--- config.mk ---
export PLATFORM = asap7
export DESIGN_NAME = sigframer
export DESIGN_NICKNAME = d
export VERILOG_FILES = /design/src/rtl/sigframer.sv
export SDC_FILE = /design/constraint.sdc
export NUM_CORES = 1
export LEC_CHECK = 0
export BUFFER_PORTS_ARGS = -buffer_cell BUFx4_ASAP7_75t_R
export CORE_MARGIN = 2.5
export CORE_UTILIZATION = 30
export CORNER = BC
export DETAILED_ROUTE_END_ITERATION = 10
export PLACE_DENSITY = 0.56
export SYNTH_ARGS = -nofsm -noshare
export SYNTH_HDL_FRONTEND = slang
export SYNTH_SLANG_ARGS = --single-unit
--- constraint.sdc ---
# times in ps, capacitances in fF
create_clock -name sig_clk -period 270 [get_ports sig_clk]
set_input_delay 40.5 -clock sig_clk [delete_from_list [all_inputs] [get_ports sig_clk]]
set_output_delay 40.5 -clock sig_clk [all_outputs]
set_load 2 [all_outputs]
--- src/rtl/sigframer.sv ---
// Antenna-sample framer: turns raw strobes into whole COUNT-sample blocks,
// with block-aligned start/stop and built-in test-pattern sources.
module sigframer #(
  parameter int               WIDTH = 32,
  parameter int               CBITS = 4,
  parameter int               COUNT = 15,
  parameter int               NBITS = 16,
  parameter logic [WIDTH-1:0] POLY  = 32'h0040_0007,
  parameter logic [WIDTH-1:0] SEED  = 32'h0000_0001
) (
  input  logic             sig_clk,
  input  logic             reset_n,
  input  logic             enable_i,
  input  logic [1:0]       mode_i,
  input  logic             strobe_i,
  input  logic [WIDTH-1:0] idata_i,
  input  logic [WIDTH-1:0] qdata_i,
  output logic             valid_o,
  output logic             first_o,
  output logic             last_o,
  output logic [WIDTH-1:0] idata_o,
  output logic [WIDTH-1:0] qdata_o,
  output logic             busy_o,
  output logic [NBITS-1:0] blocks_o
);

  typedef enum logic [1:0] {
    IDLE = 2'd0,
    RUN  = 2'd1,
    STOP = 2'd2
  } state_t;

  localparam logic [CBITS-1:0] CLAST = CBITS'(COUNT - 1);

  state_t           state;
  state_t           state_nx;
  logic [CBITS-1:0] cnt;
  logic [1:0]       mode_q;
  logic [1:0]       mode_sel;
  logic [WIDTH-1:0] pcnt;
  logic [WIDTH-1:0] lfsr;
  logic [WIDTH-1:0] lfsr_nx;
  logic [WIDTH-1:0] src_i;
  logic [WIDTH-1:0] src_q;
  logic             acc;
  logic             is_first;
  logic             is_last;
  logic             start;

  assign acc      = strobe_i && (state != IDLE);
  assign is_first = (cnt == '0);
  assign is_last  = (cnt == CLAST);
  assign start    = (state == IDLE) && enable_i;
  // Sample 0 uses the live mode input; the rest of the block uses the latch.
  assign mode_sel = is_first ? mode_i : mode_q;
  assign lfsr_nx  = {lfsr[WIDTH-2:0], 1'b0}
                  ^ (lfsr[WIDTH-1] ? POLY : '0);

  always_ff @(posedge sig_clk) begin
    if (!reset_n) state <= IDLE;
    else          state <= state_nx;
  end

  always_comb begin
    state_nx = state;
    unique case (state)
      IDLE: if (enable_i) state_nx = RUN;
      RUN: begin
        if (!enable_i)
          state_nx = (acc && is_last) ? IDLE : STOP;
      end
      STOP: begin
        if (enable_i)               state_nx = RUN;
        else if (acc && is_last)    state_nx = IDLE;
      end
      default: state_nx = IDLE;
    endcase
  end

  always_comb begin
    busy_o = (state != IDLE);
  end

  always_comb begin
    src_i = idata_i;
    src_q = qdata_i;
    unique case (mode_sel)
      2'd0: begin src_i = idata_i; src_q = qdata_i; end
      2'd1: begin src_i = '0;      src_q = '0;      end
      2'd2: begin src_i = pcnt;    src_q = ~pcnt;   end
      2'd3: begin src_i = lfsr;    src_q = ~lfsr;   end
      default: ;
    endcase
  end

  always_ff @(posedge sig_clk) begin
    if (!reset_n) begin
      cnt    <= '0;
      mode_q <= 2'd0;
      pcnt   <= '0;
      lfsr   <= SEED;
    end else if (start) begin
      cnt  <= '0;
      pcnt <= '0;
      lfsr <= SEED;
    end else if (state == IDLE) begin
      cnt <= '0;
    end else if (acc) begin
      cnt  <= is_last ? '0 : cnt + 1'b1;
      pcnt <= pcnt + 1'b1;
      lfsr <= lfsr_nx;
      if (is_first) mode_q <= mode_i;
    end
  end

  always_ff @(posedge sig_clk) begin
    if (!reset_n) begin
      valid_o  <= 1'b0;
      first_o  <= 1'b0;
      last_o   <= 1'b0;
      idata_o  <= '0;
      qdata_o  <= '0;
      blocks_o <= '0;
    end else begin
      valid_o <= acc;
      first_o <= acc && is_first;
      last_o  <= acc && is_last;
      if (acc) begin
        idata_o <= src_i;
        qdata_o <= src_q;
      end
      if (acc && is_last && (blocks_o != '1))
        blocks_o <= blocks_o + 1'b1;
    end
  end

endmodule

==> results.cfg, run 1 <==
[setup_path]
worstPathArrival_ps = 208
worstSetupPathType = reg -> out
cpPeakStageDelay_ps = 42
reg2reg_slack_ps = 29
startpoint_type = flip-flop
ff2ff_path_depth = 5
regToRegEndpoint = idata_o[31]
path_max_fanout = 21
crit_slowest_cell = DFFHQNx1
cp_data_required_time_ps = 230
worstReg2RegStart = cnt[3]
crit_chain = AND2x2 > INVx1 > BUFx3 > BUFx4
endpoint_kind = output port

[place]
gp_congestion = 0.5389
dp_hpwl_mm = 2.594
port-buffer-count = 153
placedCellCount = 1244
dp_slack_ps = 30.72

[power_and_ir_drop]
p_leak_nw = 93.11
combPwrFrac = 0.171
sequentialPowerShare = 0.437
p_int_w = 0.001566
power_density_mw_per_mm2 = 14450
clock_power_share = 0.391
p_switching_w = 0.0005132
power_switching_share = 0.2468
ir_drop_uv = 4529

[sta]
slew-limit-headroom = 0.6519
rsz0062_at_grt = no
worst_pin_slew_ps = 111.4
fmax_ghz = 4.029
final_max_slew_viol_count = 0
skew_ps = 4.356
finalHoldViolations = 0
holdWs_ps = 7.960
final.period_utilization = 0.9192
setup_tns_ps = 0
setup_viol = 0
setup_slack_ps = 21.82
fin_crit_ps = 248.2

[final_layout]
fin_nets = 1186
fill_cells = 1994
area_growth_syn_to_layout_pct = 17.47
antenna_cells = 0
multiInputGateArea_um2 = 64.92
regArea_um2 = 45.20
drive_above_1_share = 0.4062
stdcell_count = 1273

[outcome]
status = complete, no violations

[flow_run]
drv_cap = 0

[global_routing]
grt_pass1_vias = 8677
grt.overflow.total = 0
grt_max_degree = 51
globalRouteTotalUtil = 0.06435
grt_pass1_wl_mm = 5.120

[yosys]
synth_ff_type = DFFHQNx1
synth_warnings = 1
ys_types = 34
synth_compound_area_frac = 0.3133
synth_fa_ha_area_frac = 0
synth_nets = 1061
synth.area.top_cells = DFFHQNx1, OA21x2, AO21x1, INVx1, BUFx2
avgSynthCellArea_um2 = 0.1236
ys_seq_elements = 155
ys_seq_area_frac = 0.3689
syn_inst = 991
synth-simple-area-share = 0.1825
synthXorXnorAreaFrac = 0.03403
synth-async-reset-ratio = 0
synth_comb_area_leader = compound AO/OA/AOI/OAI gates
synth_top_area_frac = 0.3689
syn_area_um2 = 122.5
synth_area_leader_cell = DFFHQNx1

[clock_tree]
cts.clk_slew.worst_paths_ps = 11
cts_root_buf = BUFx4
cts_max_level = 4
cts_tree = built
clkSinkCount = 155
worstSkewPairLatency_ps = 64
postCtsSetupRepairBufs = 0
numCtsBuffers = 17
clockBufferDepth = 2

[floorplan]
core_area_um2 = 402.4
pin_count = 154
rows = 74
die-height_um = 25.21
die-area_um2 = 635.5
start_util = 0.3045
die_w_um = 25.21

[hold_path]
holdPathStages = 2
hold_end = state[0]
worstHoldStart = enable_i
hp-class = in -> reg

[drt]
wirelength_mm = 3.468
drtPass1Iterations = 5
drc = 0
post_drt_via_cell_ratio = 7.343
vias = 9348
first_iter_violations = 230
final_antenna_net_count = 0
wl_per_cell_um = 2.724
critical path, delay by kind of cell, from the launching register on:
| kind | cells | cell delay (ps) |
|---|---|---|
| buffers and inverters | 3 | 71 |
| flip-flops | 1 | 42 |
| AND/OR/NAND/NOR | 1 | 23 |
synth_stat cells, types with 13 or more instances:
master    count
NOR2x1       36
OR3x1        53
DFFHQNx1    155
OA211x2      13
AND3x1       58
OAI22x1      31
INVx1       125
OA21x2      161
AO32x1       31
AO21x1       70
OR4x1        23
XOR2x2       19
OAI21x1      13
AOI21x1      36
NAND2x1      19
AND2x2       30
BUFx2        70
what timing repair did:
item,CTS,global route
gates resized for setup,0,0
hold buffers,1,0
endpoints found under the hold margin,1,0
power by group through the flow:
| stage | sequential (W) | clock, W | combinational [W] |
|---|---|---|---|
| global route | 0.000910 | 0.000850 | 0.000373 |
| global placement | 0.000936 | 0 | 0.000359 |
| CTS | 0.000910 | 0.000823 | 0.000360 |
| finish | 0.000910 | 0.000814 | 0.000356 |
| floorplan | 0.000935 | 0 | 0.000257 |
| detailed placement | 0.000936 | 0 | 0.000359 |
per-layer routing:
metal / vias up / share of wire / global-route usage / wire (um)
M7: - / 0 / 0 / 0
M6: 0 / 0 / 0 / 0
M5: 0 / 0.047 / 0.02095 / 164
M4: 119 / 0.087 / 0.02713 / 300
M3: 448 / 0.47 / 0.1255 / 1618
M2: 5091 / 0.40 / 0.1402 / 1385
M1: 3690 / - / - / -
cell usage in the layout (no fill, tap or decap):
master / instances
AOI21x1: 36
NAND2x2: 1
OA211x2: 13
NAND2x1: 19
OAI21x1: 13
AND4x1: 3
OA21x2: 161
AND4x2: 1
AOI22x1: 1
BUFx10: 16
INVx1: 125
BUFx4f: 2
XNOR2x2: 7
AO22x2: 1
BUFx4: 154
OR4x1: 23
OR3x1: 53
AND3x1: 58
BUFx2: 6
BUFx3: 26
OAI22x1: 31
AOI211x1: 1
OR5x1: 9
AO21x1: 70
BUFx6f: 8
AND5x1: 2
NOR2x1: 36
AND2x2: 30
NOR3x1: 1
AO32x1: 31
OR2x2: 8
DFFHQNx1: 155
XOR2x2: 19
BUFx12: 4
NAND3x1: 1
layout make-up:
class,instances,area share
well taps,148,0.02998
clock buffers,28,0.03404
multi-input cells,629,0.4511
repair buffers,188,0.1329
flip-flops and latches,155,0.3140
inverters,125,0.03799
flip-flops by register name, indices dropped and copies added (netlist names), 2 cells and up:
name	count
idata_o	32
lfsr	32
pcnt	32
qdata_o	32
blocks_o	16
cnt	4
mode_q	2
state	2
metrics by stage:
stage          instance area [um^2]  utilization  total power [W]
2_1_floorplan                 122.5            -         0.001193
3_3_place_gp                  139.0       0.3453         0.001295
3_5_place_dp                  139.0       0.3453         0.001295
4_1_cts                       143.9       0.3577         0.002094
5_1_grt                       143.9       0.3577         0.002132
6_report                      143.9       0.3577         0.002080
kinds of logic after synthesis:
kind of cell,count (synthesis)
flops,155
xor+xnor,26
simple gates,245
buf+inv,207
compound gates,358
worst max-delay path by stage:
stage | start | end | cells after the start
floorplan | pcnt[2] | pcnt[17] | 7
global placement | cnt[3] | idata_o[31] | 5
detailed placement | cnt[3] | idata_o[31] | 5
CTS | state[1] | busy_o | 4
global route | state[0] | busy_o | 4
finish | state[0] | busy_o | 4
No activity file was read; power rests on OpenSTA's default activity.
==> run 2, diff against run 1 <==
--- a/config.mk
+++ b/config.mk
@@ -10,6 +10,7 @@
 export CORE_UTILIZATION = 30
 export CORNER = BC
 export DETAILED_ROUTE_END_ITERATION = 10
+export MAX_ROUTING_LAYER = M5
 export PLACE_DENSITY = 0.56
 export SYNTH_ARGS = -nofsm -noshare
 export SYNTH_HDL_FRONTEND = slang
==> run 2 against run 1 <==
Via count barely moved; flip-flop and latch count did not move; non-clock buffer count stayed put; largest power group is now clock.
==> results.cfg, run 2 (synthesized netlist as in run 1, its figures left out) <==
[flow_run]
drv_cap = 0

[final_layout]
final_cell_mix = OA21x2, DFFHQNx1, BUFx4
area_growth_syn_to_layout_pct = 18.60
antenna_cells = 0
final_util = 0.3611
final_common_cell = OA21x2
fin_nets = 1186
drive_above_1_share = 0.4083
final_cell_area_um2 = 145.3

[sta]
fmax_ghz = 4.021
final.period_utilization = 0.9210
rsz0062_at_grt = no
setup_viol = 0
finalHoldViolations = 0
slew-limit-headroom = 0.6495
fin_crit_ps = 248.7
setup_tns_ps = 0
final_max_slew_viol_count = 0
worst_pin_slew_ps = 112.2
skew_ps = 4.288

[setup_path]
endpoint_kind = output port
startpoint_type = flip-flop
path_max_fanout = 21
worstSetupPathType = reg -> out
reg2reg_slack_ps = 29
worstReg2RegStart = cnt[3]
worstPathArrival_ps = 208
regToRegEndpoint = idata_o[31]
ff2ff_path_depth = 5
cp_data_required_time_ps = 230

[clock_tree]
cts_root_buf = BUFx4
numCtsBuffers = 17
cts.clk_slew.worst_paths_ps = 12
cts_max_level = 4
cts_tree = built
clockBufferDepth = 2
clkSinkCount = 155
worstSkewPairLatency_ps = 65
cts_resized = 0

[floorplan]
die-area_um2 = 635.5
die_w_um = 25.21
core_area_um2 = 402.4
die-height_um = 25.21
start_util = 0.3045
rows = 74
pin_count = 154

[place]
gp_congestion = 0.5822
dp_hpwl_mm = 2.586
post_dp_cell_area_um2 = 139.0
port-buffer-count = 153

[power_and_ir_drop]
power_density_mw_per_mm2 = 15490
ir_drop_uv = 5832
power_w = 0.002251
p_leak_nw = 94.53

[hold_path]
holdPathStages = 2
hold_end = state[0]
hp-class = in -> reg
worstHoldStart = enable_i

[drt]
vias = 9357
final_antenna_net_count = 0
post_drt_via_cell_ratio = 7.327
wl_per_cell_um = 2.709
drc = 0
wirelength_mm = 3.459
drtPass1Iterations = 3
first_iter_violations = 154

[global_routing]
grtUsagem3 = 0.1250
grt.overflow.total = 0
grt_max_degree = 51
grt_pass1_wl_mm = 5.120
grt_busiest_layer = M2
gr-usage-m4 = 0.02370
grt_pass1_vias = 8577
globalRouteTotalUtil = 0.08332
m2_usage = 0.1441

[outcome]
status = complete, no violations
[run 2: what timing repair did]
item | 4_1_cts | 5_1_grt
hold endpoints to repair | 1 | 0
setup buffers | 0 | 0
hold buffers | 1 | 0
[run 2: worst max-delay path, cell delays in order (launching register included)]
cell	delay [ps]
DFFHQNx1	40
AND2x2	24
INVx1	14
BUFx3	28
BUFx4	30
[run 2: area by class of cell]
class | count | area, um^2
sequential | 155 | 45.20
multi-input combinational | 629 | 64.92
clock inverter | 4 | 0.3645
fill | 1961 | 257.1
tap | 148 | 4.316
clock buffer | 28 | 5.919
inverter | 125 | 5.468
timing repair buffer | 188 | 19.13
[run 2: worst max-delay path by stage]
stage              from          end  slack, ps  depth (start not counted)
2_1_floorplan   pcnt[2]     pcnt[17]         50                          7
3_3_place_gp     cnt[3]  idata_o[31]         33                          5
3_5_place_dp     cnt[3]  idata_o[31]         30                          5
4_1_cts        state[0]       busy_o         21                          4
5_1_grt        state[0]       busy_o         13                          4
6_report       state[1]       busy_o         21                          4
[run 2: routing by layer]
layer | part of all wire | wire length (um)
M3 | 0.47 | 1623
M4 | 0.076 | 263
M7 | 0 | 0
M5 | 0.041 | 143
M2 | 0.41 | 1428
M6 | 0 | 0
[run 2: stage by stage]
step / setup WS (ps) / hold WS (ps) / instances
3_3_place_gp: 32.84 / 42.85 / 1244
4_1_cts: 21.43 / 3.611 / 1277
6_report: 21.33 / 6.987 / 1277
2_1_floorplan: 49.55 / 41.02 / 991
5_1_grt: 12.89 / 2.910 / 1277
3_5_place_dp: 30.15 / 43.02 / 1244
[run 2: power by group]
| part | internal, W | switching, W |
|---|---|---|
| registers | 0.000898 | 0.0000110 |
| logic | 0.000178 | 0.000179 |
| clock network | 0.000622 | 0.000364 |
